## src/rtl/alu_pkg.sv

```systemverilog
// Shared opcode, state and instruction-field definitions for the ALU sequencer.
package alu_pkg;

  typedef enum logic [3:0] {
    OP_AND  = 4'b0000, OP_OR   = 4'b0001, OP_XOR  = 4'b0010, OP_NOT  = 4'b0011,
    OP_ADD  = 4'b0100, OP_SUB  = 4'b0101, OP_SHL  = 4'b0110, OP_SHR  = 4'b0111,
    OP_ADDI = 4'b1000, OP_SUBI = 4'b1001, OP_MOVI = 4'b1010, OP_NOP  = 4'b1011,
    OP_ILL0 = 4'b1100, OP_ILL1 = 4'b1101, OP_ILL2 = 4'b1110, OP_HALT = 4'b1111
  } opcode_e;

  typedef enum logic [2:0] {
    S_IDLE   = 3'd0,
    S_FETCH  = 3'd1,
    S_DECODE = 3'd2,
    S_EXEC   = 3'd3,
    S_WB     = 3'd4,
    S_HALTED = 3'd5
  } state_e;

  localparam int OP_MSB  = 16;
  localparam int OP_LSB  = 13;
  localparam int RD_MSB  = 12;
  localparam int RD_LSB  = 11;
  localparam int RS_MSB  = 10;
  localparam int RS_LSB  = 9;
  localparam int IMM_MSB = 8;
  localparam int IMM_LSB = 0;

  function automatic logic is_imm_op(input logic [3:0] op);
    return (op == OP_ADDI) || (op == OP_SUBI) || (op == OP_MOVI);
  endfunction

  function automatic logic is_legal_op(input logic [3:0] op);
    return !((op == OP_ILL0) || (op == OP_ILL1) || (op == OP_ILL2));
  endfunction

endpackage

```

## src/rtl/regfile4x9.sv

```systemverilog
// Four-entry register file: synchronous write with reset-to-zero,
// two asynchronous operand read ports and one asynchronous debug read port.
module regfile4x9 #(
  parameter int DATA_W = 9
) (
  input  logic              clk,
  input  logic              reset,
  input  logic              we,
  input  logic [1:0]        waddr,
  input  logic [DATA_W-1:0] wdata,
  input  logic [1:0]        raddr_a,
  input  logic [1:0]        raddr_b,
  input  logic [1:0]        dbg_sel,
  output logic [DATA_W-1:0] rdata_a,
  output logic [DATA_W-1:0] rdata_b,
  output logic [DATA_W-1:0] dbg_data
);

  logic [DATA_W-1:0] regs [4];

  // Register storage with synchronous clear.
  always_ff @(posedge clk) begin
    if (reset) begin
      for (int i = 0; i < 4; i++) begin
        regs[i] <= '0;
      end
    end else if (we) begin
      regs[waddr] <= wdata;
    end
  end

  assign rdata_a  = regs[raddr_a];
  assign rdata_b  = regs[raddr_b];
  assign dbg_data = regs[dbg_sel];

endmodule

```

## src/rtl/alu_sequencer.sv

```systemverilog
// Control end of the ALU opcode interface: fetch, decode, operand issue and writeback
// around an external combinational 9-bit ALU.
module alu_sequencer
  import alu_pkg::*;
#(
  parameter int PC_W    = 8,
  parameter int DATA_W  = 9,
  parameter int INSTR_W = 17
) (
  input  logic               clk,
  input  logic               reset,
  input  logic               start,
  output logic               instr_req,
  output logic [PC_W-1:0]    instr_addr,
  input  logic               instr_valid,
  input  logic [INSTR_W-1:0] instr_data,
  output logic [DATA_W-1:0]  alu_a,
  output logic [DATA_W-1:0]  alu_b,
  output logic [3:0]         alu_opcode,
  input  logic [DATA_W-1:0]  alu_out,
  output logic               busy,
  output logic               halted,
  output logic               illegal_op,
  output logic [PC_W-1:0]    pc,
  input  logic [1:0]         dbg_sel,
  output logic [DATA_W-1:0]  dbg_data
);

  state_e             state, next_state;
  logic [INSTR_W-1:0] instr;
  logic [DATA_W-1:0]  result;
  logic [3:0]         op;
  logic [1:0]         rd, rs;
  logic [8:0]         imm;
  logic [DATA_W-1:0]  rdata_a, rdata_b;
  logic               we;

  assign op  = instr[OP_MSB:OP_LSB];
  assign rd  = instr[RD_MSB:RD_LSB];
  assign rs  = instr[RS_MSB:RS_LSB];
  assign imm = instr[IMM_MSB:IMM_LSB];

  // NOP, HALT and illegal opcodes never write; they bypass EXEC entirely.
  assign we = (state == S_WB) && is_legal_op(op) && (op != OP_NOP) && (op != OP_HALT);

  regfile4x9 #(.DATA_W(DATA_W)) u_regfile (
    .clk      (clk),
    .reset    (reset),
    .we       (we),
    .waddr    (rd),
    .wdata    (result),
    .raddr_a  (rs),
    .raddr_b  (imm[1:0]),
    .dbg_sel  (dbg_sel),
    .rdata_a  (rdata_a),
    .rdata_b  (rdata_b),
    .dbg_data (dbg_data)
  );

  // Next-state decode.
  always_comb begin
    next_state = state;
    case (state)
      S_IDLE: begin
        if (start) next_state = S_FETCH;
        else       next_state = S_IDLE;
      end
      S_FETCH: begin
        if (instr_valid) next_state = S_DECODE;
        else             next_state = S_FETCH;
      end
      S_DECODE: begin
        if (op == OP_HALT)                          next_state = S_HALTED;
        else if (!is_legal_op(op) || op == OP_NOP)  next_state = S_WB;
        else                                        next_state = S_EXEC;
      end
      S_EXEC:   next_state = S_WB;
      S_WB:     next_state = S_FETCH;
      S_HALTED: next_state = S_HALTED;
      default:  next_state = S_IDLE;
    endcase
  end

  // Sequencer state, instruction latch, ALU operand issue and pc.
  always_ff @(posedge clk) begin
    if (reset) begin
      state      <= S_IDLE;
      instr      <= '0;
      result     <= '0;
      pc         <= '0;
      illegal_op <= 1'b0;
      alu_a      <= '0;
      alu_b      <= '0;
      alu_opcode <= OP_NOP;
    end else begin
      state <= next_state;
      if (state == S_FETCH && instr_valid) instr <= instr_data;
      // Operands are registered on entry to EXEC so the ALU sees them for the whole cycle.
      if (state == S_DECODE && next_state == S_EXEC) begin
        alu_opcode <= op;
        alu_a      <= rdata_a;
        alu_b      <= is_imm_op(op) ? DATA_W'(imm) : rdata_b;
      end else begin
        alu_opcode <= OP_NOP;
      end
      if (state == S_EXEC) result <= alu_out;
      if (state == S_DECODE && !is_legal_op(op)) illegal_op <= 1'b1;
      if (state == S_WB) pc <= pc + PC_W'(1);
    end
  end

  assign instr_req  = (state == S_FETCH);
  assign instr_addr = pc;
  assign busy       = (state == S_FETCH) || (state == S_DECODE) ||
                      (state == S_EXEC)  || (state == S_WB);
  assign halted     = (state == S_HALTED);

endmodule
```

## config.mk

```make
export PLATFORM = ihp-sg13g2
export DESIGN_NAME = alu_sequencer
export DESIGN_NICKNAME = d
export VERILOG_FILES = /design/src/rtl/alu_pkg.sv /design/src/rtl/regfile4x9.sv /design/src/rtl/alu_sequencer.sv
export SDC_FILE = /design/constraint.sdc
export NUM_CORES = 1
export LEC_CHECK = 0
export BUFFER_PORTS_ARGS = -buffer_cell sg13g2_buf_4
export CORE_UTILIZATION = 45
export CTS_CLUSTER_DIAMETER = 50
export DETAILED_ROUTE_END_ITERATION = 8
export HOLD_SLACK_MARGIN = 0.08
export PLACE_DENSITY = 0.66
export SLEW_MARGIN = 10
export SYNTH_ARGS = -nofsm -noshare
export SYNTH_HDL_FRONTEND = slang
export SYNTH_SLANG_ARGS = --single-unit
```

## constraint.sdc

```tcl
create_clock -name clk -period 1.5 [get_ports clk]
set_input_delay 0.375 -clock clk [delete_from_list [all_inputs] [get_ports clk]]
set_output_delay 0.375 -clock clk [all_outputs]
set_load 0.05 [all_outputs]
```

# After elaboration in Yosys (flattened, before gate mapping)
# Memory sizes are Yosys's and may differ from the RTL's. A register that Yosys moved wholly into a read port is not among the register bits.
# Index checks and enable logic that the tools add are counted.
[op_classes] addsub=1 eq_ne=16 n_mux=16 n_bitwise=1 reduce_logical=18
[op_table] operator="equality test 4 bit (second input constant)" n=8
[op_table] operator="two-way mux 9 bit" n=2
[op_table] operator="one-hot mux 3 bit (6 select lines)" n=1
[op_table] operator="equality test 3 x 2 -> 1 bit (second input constant)" n=3
[op_table] operator="OR reduction 9 bit" n=1
[op_table] operator="adder 8 x 1 -> 8 bit (second input constant)" n=1
[op_table] operator="logical OR 1 bit" n=8
[op_table] operator="two-way mux 2 bit" n=4
[op_table] operator="!= test 4 bit (second input constant)" n=2
[op_table] operator="two-way mux 1 bit" n=7
[op_table] operator="equality test 3 bit (second input constant)" n=2
[op_table] operator="logical AND 1 bit" n=6
[op_table] operator="two-way mux 3 bit" n=2
[op_table] operator="equality test 3 x 1 -> 1 bit (second input constant)" n=1
[op_table] operator="zero test 3 bit" n=1
[op_table] operator="OR reduction 2 bit" n=1
[op_table] operator="zero test 1 bit" n=1
[op_table] operator="NOT 1 bit" n=1
[totals] regBits=51 ram_bits=36 input_bits=32 out_inout_bits=51 wordCells=60 n_memories=1
[mem_list] memory="u_regfile.regs" depth=4 width=9 rd=3 rd_clocked_by_memory_dff=2 wr=4 line_no="regfile4x9.sv:19" text="logic [DATA_W-1:0] regs [4];"

# Longest topological paths before layout
# Gate-level depths: netlist of run 1.
[depth] depth_word=12 mapped_depth=7

# Cells and area by module
# Synthesis of run 1 repeated with hierarchy kept, for this count alone.
[hier_totals] cells_unflattened=480 area_unflattened_um2=9371.3
[by_module_without_submodules] module="alu_sequencer" instances=1 cells_per_inst=302 area_per_inst_um2=5167.4 seq_area_each_um2=2939.3
[by_module_without_submodules] module="regfile4x9" instances=1 cells_per_inst=178 area_per_inst_um2=4204.0 seq_area_each_um2=1763.6

# Least setup slack after synthesis of run 1
# No wires, ideal clock.
[synth_timing] path_kind="input port to output port" startpoint="in dbg_sel[0]" endpoint="out dbg_data[0]" t_arrival_ns=0.960 path_slack_ns=0.165 stages=2 path_cell_list="buf_2 > mux4_1"
[synth_via] elab_chain_cells=1
[synth_lines] item="from (decl)" line_no="alu_sequencer.sv:25" text="input logic [1:0] dbg_sel,"
[synth_lines] item="memory read (4 x 9 bit)"
[synth_lines] item="to (decl)" line_no="alu_sequencer.sv:26" text="output logic [DATA_W-1:0] dbg_data"
# No other way between the ends.

# Worst setup path in the final report of run 1
[layout_timing] startpoint="in dbg_sel[0]" endpoint="out dbg_data[8]"
# The elaborated chain is that of the path after synthesis.

==> results by group, run 1 <==
Outcome
  • Run status: finished, violations left
  • Failing checks: max-fanout violations

Clock network
  • Clock Tree Buf Depth: 2
  • Clock Sinks: 98
  • Root buffer selected by CTS: buf_8
  • Clock Pin Slew Worst Setup and Hold Paths: 0.03 ns
  • TritonCTS buffer count: 17
  • Hold_buf cts: 0
  • CTS H-tree depth: 4
  • Worst skew pair latency: 0.30 ns
  • CTS tree: built

Floorplanning
  • Row cnt: 38
  • Total core area: 21000 um2
  • Die Area: 32900 um2
  • Initial Utilization: 0.461
  • I/O pin total: 83
  • Tapcell count: 0
  • Die X: 181 um
  • Die height: 181 um

Place
  • Dpl cell area: 11400 um2
  • Post-place setup slack: 0.115 ns
  • RD Place Congestion: 0.521
  • Placed cells: 671
  • Port buffer count: 82
  • Post-DP HPWL: 14400 um

Setup path
  • Worst r2r src: state[1]
  • CP Launch Type: primary input
  • CP Capture Point: dbg_data[8]
  • Worst EP arrival: 1.01 ns
  • R2r setup slk: 0.20 ns
  • Worst-path maximum fanout: 7
  • Critical path required time: 1.12 ns
  • Worst setup path start: dbg_sel[0]
  • Crit Path Category: primary input to output pin
  • Worst R2R End: u_regfile.regs[2][0]
  • Worst r2r path cells: 5
  • Setup crit end kind: output pin

Timing
  • Final setup violation count: 0
  • Worst hold margin: 0.244 ns
  • Post-layout minimum cycle time: 1.39 ns
  • Final Skew: 0.0121 ns
  • Max-fanout violation count: 1
  • Fin. max-slew vios: 0
  • Setup TNS: 0 ns
  • Final Cycle Share: 0.926
  • FMAX: 720 MHz
  • Max-slew headroom: 0.890
  • Fin. Hold Viols: 0
  • Final worst slack: 0.112 ns
  • Unrepaired setup endpoints after global routing: false
  • Measured slew at the worst slew-check pin: 0.275 ns

Power
  • Leakage: 623 nW
  • Clk network pwr share: 0.373
  • Pwr dens: 531 nW/um2
  • Switching share of power: 0.162
  • P_sw: 1.05 mW
  • Internal: 5.44 mW
  • Max VDD drop: 10.5 mV
  • Gate power share: 0.067
  • Final Power: 6.49 mW
  • Reg power frac: 0.560

Cells and area
  • Final instance count without filler cells: 702
  • Final core occ: 0.583
  • Layout cell share with drive strength beyond 1: 0.170
  • Layout Nets: 722
  • Commonest non-fill, non-tap cells in the layout: dfrbpq_1 (98), tiehi (98), buf_4 (83)
  • # diodes: 0
  • Area grow syn2layout: 26.5%
  • Finished Cell Area: 12200 um2

Global routing
  • Initial antenna violation count: 0
  • GR Util All Layers: 0.0761
  • First-pass GRT wire length: 28500 um
  • Largest net degree at the start of global routing: 17
  • Vias in the first global route: 4173
  • Total gr overflow: 0

Logic synthesis
  • Top post-synthesis cells by area: dfrbpq_1 (50%), mux4_1 (11%), mux2_1 (6.8%), a21oi_1 (4.5%), nor2b_1 (4.2%)
  • Register bit total from synthesis: 98
  • Mapped Cells: 488
  • Yosys top cell area share: 0.497
  • YS warnings: 1
  • Yosys cell types: 36
  • Cell taking the most area after synthesis: dfrbpq_1
  • Mapped cell area: 9650 um2
  • Seq/Total Area, Yosys: 0.497
  • Mean post-synth cell area: 19.8 um2

Routing
  • Post-DR wirelength/cell: 25.6 um
  • 1st-iter DRT viols: 206
  • Vias: 3924
  • Pre-antenna DRT Iters: 4
  • Routed WL: 18000 um
  • Residual DRC count: 0
  • Vias/cell: 5.59
  • Post-route ant nets: 0

Hold path
  • Worst hold path class: primary input to register

Run
  • Max Cap Viol: 0
[sequential cells by signal, summed over array words and instances (netlist names), named ones only]
| signal | flops |
|---|---|
| alu_b | 9 |
| alu_a | 9 |
| state | 3 |
| u_regfile.regs | 36 |
| instr | 17 |
| illegal_op | 1 |
| result | 9 |
| instr_addr | 8 |
| alu_opcode | 4 |
[cells by family after synthesis]
logic type / synth area share
AO/OA/AOI/OAI: 0.0669
multiplexers: 0.174
buffers and inverters: 0.0688
other: 0.000752
AND/OR/NAND/NOR: 0.177
flip-flops: 0.497
XOR/XNOR: 0.0150
[synthesized netlist by cell type]
cell type	instances
a21o_1	1
a21oi_1	48
a21oi_2	1
a22oi_1	1
and2_1	2
and4_1	9
buf_1	26
buf_16	1
buf_2	7
buf_4	10
buf_8	7
dfrbpq_1	98
inv_1	9
inv_2	1
mux2_1	36
mux4_1	27
nand2_1	42
nand2_2	2
nand2b_1	20
nand3_1	20
nand4_1	3
nor2_1	13
nor2_2	2
nor2b_1	45
nor2b_2	1
nor3_1	13
nor3_2	1
nor4_1	4
nor4_2	3
o21ai_1	19
or2_1	1
or2_2	1
or3_1	3
tiehi	1
xnor2_1	6
xor2_1	4
[power by group through the flow]
stage | registers, mW | clock network, mW | logic, mW
global placement | 3.67 | 0 | 0.429
floorplan | 3.68 | 0 | 0.309
CTS | 3.63 | 2.47 | 0.436
global route | 3.64 | 2.57 | 0.474
detailed placement | 3.67 | 0 | 0.435
finish | 3.63 | 2.42 | 0.438
[critical path, stage by stage]
cell	delay, ns
buf_4	0.13
buf_2	0.15
mux4_1	0.25
buf_4	0.11
[layout make-up]
type | instances | area, um2
Timing Repair Buffer | 137 | 1640
Clock buffer | 17 | 749
Multi-Input combinational cell | 328 | 4180
Clock inverter | 14 | 76.2
Inverter | 10 | 56.2
Sequential cell | 98 | 4800
Tie cell | 98 | 711
Fill cell | 1087 | 8750
[worst min path at each step]
stage,endpoint,depth (start not counted),startpoint,slack [ns]
floorplan,instr[5],2,instr[5],0.28
global placement,alu_b[3],2,alu_b[3],0.29
detailed placement,alu_b[3],2,alu_b[3],0.29
CTS,result[5],3,alu_out[5],0.23
global route,result[4],3,alu_out[4],0.20
finish,result[2],3,alu_out[2],0.24
[per-layer routing]
layer	vias to the layer above	share of wire	GRT usage	routed length, um
Metal5	-	0	0	0
Metal4	0	0.018	0.00123	328
Metal3	40	0.41	0.113	7420
Metal2	1760	0.57	0.201	10200
Metal1	2124	-	-	-
[timing repair]
| action | CTS | global route |
|---|---|---|
| gates resized for setup | 0 | 1 |
| hold endpoints to repair | 0 | 0 |
| setup endpoints to repair | 0 | 1 |
| setup buffers | 0 | 0 |
Note: power is estimated with default switching activity, not from simulation.
==> inputs of run 2 (changes only) <==
--- a/config.mk
+++ b/config.mk
@@ -6,11 +6,10 @@
 export NUM_CORES = 1
 export LEC_CHECK = 0
 export BUFFER_PORTS_ARGS = -buffer_cell sg13g2_buf_4
-export CORE_UTILIZATION = 45
+export CORE_UTILIZATION = 35
 export CTS_CLUSTER_DIAMETER = 50
 export DETAILED_ROUTE_END_ITERATION = 8
 export HOLD_SLACK_MARGIN = 0.08
-export PLACE_DENSITY = 0.66
 export SLEW_MARGIN = 10
 export SYNTH_ARGS = -nofsm -noshare
 export SYNTH_HDL_FRONTEND = slang
==> run 2 against run 1 <==
Effect of this change:
- the flow still finishes with violations (max-fanout violations)
- worst hold slack better by 0.0050 ns
- register-to-register slack worse by 0.03 ns
- highest routed layer unchanged
- sequential share of layout area about the same
- critical endpoint is now instr_req
- clock power about the same
- count of clock-buffer cells in the layout unchanged
==> results by group, run 2 (synthesis gave the netlist of run 1 again) <==
Power
  • Final Power: 6.50 mW
  • Leakage: 989 nW
  • Pwr dens: 532 nW/um2
  • Max VDD drop: 4.38 mV

Timing
  • Measured slew at the worst slew-check pin: 0.381 ns
  • Max-slew headroom: 0.848
  • Unrepaired setup endpoints after global routing: false
  • Setup TNS: 0 ns
  • Fin. max-slew vios: 0
  • Final Cycle Share: 0.923
  • FMAX: 722 MHz
  • Max-fanout violation count: 1
  • Final setup violation count: 0
  • Fin. Hold Viols: 0
  • Final Skew: 0.00714 ns
  • Post-layout minimum cycle time: 1.39 ns

Setup path
  • Worst r2r path cells: 5
  • Worst-path maximum fanout: 6
  • CP max stage cell: dfrbpq_1
  • Max incr delay on CP: 0.24 ns
  • Worst-path cell chain: buf_2 -> nand2b_1 -> nor2_1 -> buf_4
  • Critical path required time: 1.12 ns
  • Setup crit end kind: output pin
  • Worst EP arrival: 1.01 ns
  • CP Launch Type: register
  • Crit Path Category: register to output pin

Cells and area
  • Final core occ: 0.454
  • Area grow syn2layout: 26.6%
  • Final instance count without filler cells: 702
  • Layout Nets: 722
  • Register area: 4800 um2
  • Leading registers by flop count: u_regfile.regs x36, instr x17
  • Largest reg by FF count: u_regfile.regs
  • Fillers: 1582
  • Number of flip-flops in the largest register: 36
  • Area of the multi-input gates: 4190 um2
  • Layout cell share with drive strength beyond 1: 0.175
  • Commonest non-fill, non-tap cells in the layout: dfrbpq_1 (98), tiehi (98), buf_4 (83)
  • # diodes: 0
  • Finished Cell Area: 12200 um2

Hold path
  • Hold Path Depth: 3
  • Worst hold path class: primary input to register

Routing
  • 1st-iter DRT viols: 187
  • Routed WL: 18700 um
  • Vias: 3985
  • Post-route ant nets: 0
  • Post-DR wirelength/cell: 26.6 um
  • Pre-antenna DRT Iters: 4
  • Vias/cell: 5.68
  • Residual DRC count: 0

Clock network
  • Clock Pin Slew Worst Setup and Hold Paths: 0.03 ns
  • Setup Fix Bufs, Post-CTS: 0
  • CTS H-tree depth: 4
  • CTS tree: built
  • Worst skew pair latency: 0.30 ns
  • Root buffer selected by CTS: buf_8
  • Clock Tree Buf Depth: 2
  • TritonCTS buffer count: 17
  • Clock Sinks: 98

Outcome
  • Failing checks: max-fanout violations
  • Run status: finished, violations left

Place
  • Placed cells: 671
  • RD Place Congestion: 0.469
  • Post-DP HPWL: 15000 um
  • Port buffer count: 82
  • Dpl cell area: 11400 um2

Global routing
  • GR Util All Layers: 0.0630
  • Vias in the first global route: 4187
  • Total gr overflow: 0
  • First-pass GRT wire length: 28600 um
  • Largest net degree at the start of global routing: 17
  • Initial antenna violation count: 0

Floorplanning
  • I/O pin total: 83
  • Row cnt: 43
  • Die height: 201 um
  • Total core area: 26900 um2
  • Die X: 201 um
  • Tapcell count: 0
  • Die Area: 40400 um2
  • Initial Utilization: 0.359

Run
  • Max Cap Viol: 0
[run 2: layer usage]
layer	vias up	global-route usage	wire, um
Metal4	0	0	392
Metal1	2132	-	-
Metal3	50	0.0914	7770
Metal2	1803	0.169	10500
Metal5	-	0	0
[run 2: repair_timing]
action | 4_1_cts | 5_1_grt
gates resized for setup | 0 | 3
setup endpoints to repair | 0 | 10
hold buffers | 0 | 0
[run 2: area by class of cell]
class | count | share of cell area
flip-flops and latches | 98 | 0.393
multi-input cells | 328 | 0.343
repair buffers | 137 | 0.134
clock buffers | 17 | 0.0613
tie cells | 98 | 0.0582
clock inverters | 14 | 0.00623
inverters | 10 | 0.00460
[run 2: critical path: cells and delay by family, from the launching register on]
kind	cells	cell delay, ns
DFF	1	0.24
and+or+nand+nor	2	0.20
buffers and inverters	2	0.28
[run 2: path summary, 6_finish.rpt]
path	start	end	slack (ns)
setup / recovery	state[0]	instr_req	0.11
hold / removal	alu_out[3]	result[3]	0.25
setup reg to reg	state[1]	u_regfile.regs[3][4]	0.17
hold reg to reg	alu_b[2]	alu_b[2]	0.29
[run 2: per-stage QoR]
stage / worst slack [ns] / hold slack, ns
after detailed placement: 0.130 / 0.288
after global routing: 0.00657 / 0.228
after CTS: 0.0541 / 0.222
after global placement: 0.150 / 0.286
final: 0.115 / 0.249
after floorplan: 0.165 / 0.282
[run 2: where the power goes]
group | switching [mW] | total, mW | internal [mW]
registers | 0.0352 | 3.63 | 3.60
clock network | 0.802 | 2.43 | 1.62
logic | 0.226 | 0.443 | 0.218
==> inputs of run 3 (changes only) <==
--- a/config.mk
+++ b/config.mk
@@ -6,11 +6,14 @@
 export NUM_CORES = 1
 export LEC_CHECK = 0
 export BUFFER_PORTS_ARGS = -buffer_cell sg13g2_buf_4
+export CAP_MARGIN = 15
 export CORE_UTILIZATION = 35
 export CTS_CLUSTER_DIAMETER = 50
 export DETAILED_ROUTE_END_ITERATION = 8
 export HOLD_SLACK_MARGIN = 0.08
+export SKIP_LAST_GASP = 1
 export SLEW_MARGIN = 10
 export SYNTH_ARGS = -nofsm -noshare
 export SYNTH_HDL_FRONTEND = slang
+export SYNTH_HIERARCHICAL = 1
 export SYNTH_SLANG_ARGS = --single-unit
==> run 3 against run 2 <==
Effect of this change:
- the flow still finishes with violations (max-fanout violations)
- sequential power shrank 2%
- global-route usage is 0.10 points higher
- largest cell class unchanged
- non-clock buffer count increased by 4
- setup slack got worse by 0.0085 ns
- critical endpoint is now busy
- critical path depth unchanged
- via count shrank 1.8%
==> results by group, run 3 <==
Outcome
  • Run status: finished, violations left
  • Failing checks: max-fanout violations

Timing
  • Fin. max-slew vios: 0
  • Final worst slack: 0.106 ns
  • Final setup violation count: 0
  • Measured slew at the worst slew-check pin: 0.282 ns
  • Max-slew headroom: 0.887
  • FMAX: 718 MHz
  • Setup TNS: 0 ns
  • Post-layout minimum cycle time: 1.39 ns
  • Final Skew: 0.0150 ns
  • Fin. Hold Viols: 0
  • Final Cycle Share: 0.929
  • Unrepaired setup endpoints after global routing: false
  • Max-fanout violation count: 1

Logic synthesis
  • Top cells by count, synth: dfrbpq_1 (96), a21oi_1 (58), nand2_1 (43)
  • YS warnings: 4
  • Mean post-synth cell area: 19.5 um2
  • Post-synthesis compound-gate area fraction: 0.111
  • Xor/xnor share of the synthesized area: 0.0155
  • Yosys top cell area share: 0.502
  • Mapped Cells: 480
  • Yosys cell types: 33
  • Top FF cell, synth: dfrbpq_1
  • Combinational family with the most area after synthesis: simple AND/OR/NAND/NOR gates
  • Top post-synthesis cells by area: dfrbpq_1 (50%), mux4_1 (11%), a21oi_1 (5.6%), nand3b_1 (4.2%), o21ai_1 (3.7%)
  • Cell taking the most area after synthesis: dfrbpq_1
  • Cell with the most instances after synthesis: dfrbpq_1
  • Seq/Total Area, Yosys: 0.502
  • Mapped cell area: 9370 um2
  • Post-synthesis mux area share: 0.127
  • Simple-gate portion of the synthesized area: 0.167
  • Register bit total from synthesis: 96

Routing
  • Pre-antenna DRT Iters: 4
  • Residual DRC count: 0
  • Post-DR wirelength/cell: 26.6 um
  • Routed WL: 18200 um
  • Post-route ant nets: 0
  • Vias: 3913
  • 1st-iter DRT viols: 152
  • Vias/cell: 5.71

Global routing
  • First-pass GRT wire length: 28600 um
  • Vias in the first global route: 4202
  • GR Util All Layers: 0.0640
  • Total gr overflow: 0
  • Initial antenna violation count: 0
  • Largest net degree at the start of global routing: 17

Place
  • RD Place Congestion: 0.462
  • Dpl cell area: 11100 um2
  • Post-DP HPWL: 15000 um
  • Post-place setup slack: 0.144 ns
  • Port buffer count: 82

Clock network
  • CTS H-tree depth: 4
  • Setup Fix Bufs, Post-CTS: 0
  • Worst skew pair latency: 0.31 ns
  • CTS tree: built
  • Clock Pin Slew Worst Setup and Hold Paths: 0.03 ns
  • Root buffer selected by CTS: buf_8
  • TritonCTS buffer count: 17
  • Clock Sinks: 96
  • Clock Tree Buf Depth: 2

Setup path
  • Setup crit end kind: output pin
  • CP Launch Type: register
  • Worst-path maximum fanout: 6
  • R2r setup slk: 0.19 ns
  • Critical path required time: 1.12 ns
  • Crit Path Category: register to output pin
  • Worst EP arrival: 1.02 ns

Power
  • Leakage: 948 nW
  • Final Power: 6.34 mW
  • Pwr dens: 536 nW/um2
  • Max VDD drop: 5.37 mV

Hold path
  • Worst hold path class: primary input to register

Cells and area
  • Leading registers by flop count: u_regfile/regs x36, instr x17
  • Layout Nets: 719
  • Largest reg by FF count: u_regfile/regs
  • Area grow syn2layout: 26.3%
  • # diodes: 0
  • Layout cell share with drive strength beyond 1: 0.172
  • Commonest non-fill, non-tap cells in the layout: dfrbpq_1 (96), tiehi (96), buf_4 (85)
  • Number of flip-flops in the largest register: 36
  • Finished Cell Area: 11800 um2

Floorplanning
  • Initial Utilization: 0.362
  • Die Area: 39500 um2
  • Die height: 199 um
  • I/O pin total: 83
  • Die X: 199 um
  • Tapcell count: 0
  • Total core area: 25900 um2
  • Row cnt: 42

Run
  • Max Cap Viol: 0
## run 3: cell types whose count changed in the layout (fill, tap and decap cells not counted), sizes merged, moves of 11 or more
cell / delta
mux2: -27
nand2b: +11
nand3b: +31
nor2b: -24
nor3: -12
o21ai: +19
## run 3: final timing paths
| kind | endpoint | from | depth (start not counted) |
|---|---|---|---|
| worst min-delay path | result[0] | alu_out[0] | 3 |
| worst max-delay path | busy | state[1] | 4 |
| worst max register to register | u_regfile/regs[3][8] | instr[15] | 6 |
| worst min register to register | illegal_op | illegal_op | 2 |
## run 3: power breakdown
| part | switching, mW | internal [mW] |
|---|---|---|
| clock network | 0.743 | 1.60 |
| registers | 0.0291 | 3.52 |
| logic | 0.219 | 0.232 |
## run 3: final cells by class
cell class	count	area (um2)
clock buffer	17	749
fill	1527	14100
sequential	96	4700
inverter	15	81.6
tie	96	697
timing repair buffer	141	1670
multi-input combinational	320	3940
## run 3: kinds of logic (layout without fill, tap and decap cells)
group,Yosys count,after routing
simple gates,166,166
mux,36,36
other cells,2,96
xor+xnor,10,10
buf+inv,62,173
flops,96,96
compound gates,108,108
## run 3: metrics by stage
| step | hold WS [ns] | utilization | instances |
|---|---|---|---|
| final | 0.242 | 0.457 | 685 |
| after global routing | 0.195 | 0.457 | 685 |
| after CTS | 0.223 | 0.457 | 685 |
| after detailed placement | 0.284 | 0.428 | 668 |
| after global placement | 0.287 | 0.428 | 668 |
| after floorplan | 0.281 | - | 574 |
## run 3: metal layers
layer	track usage	routed length (um)	share of wire
Metal2	0.165	10200	0.56
Metal4	0.00471	514	0.028
Metal5	0	0	0
Metal3	0.0939	7440	0.41
## run 3: worst max-delay path, cell delays in order, from the launching register on
cell	delay, ns
dfrbpq_1	0.23
nor2_1	0.11
buf_1	0.12
xnor2_1	0.11
buf_4	0.16
## run 3: what timing repair did
| item | CTS | global route |
|---|---|---|
| resized for setup | 0 | 1 |
| endpoints found under the hold margin | 0 | 0 |
| endpoints found under the setup margin | 0 | 2 |
| hold buffers | 0 | 0 |
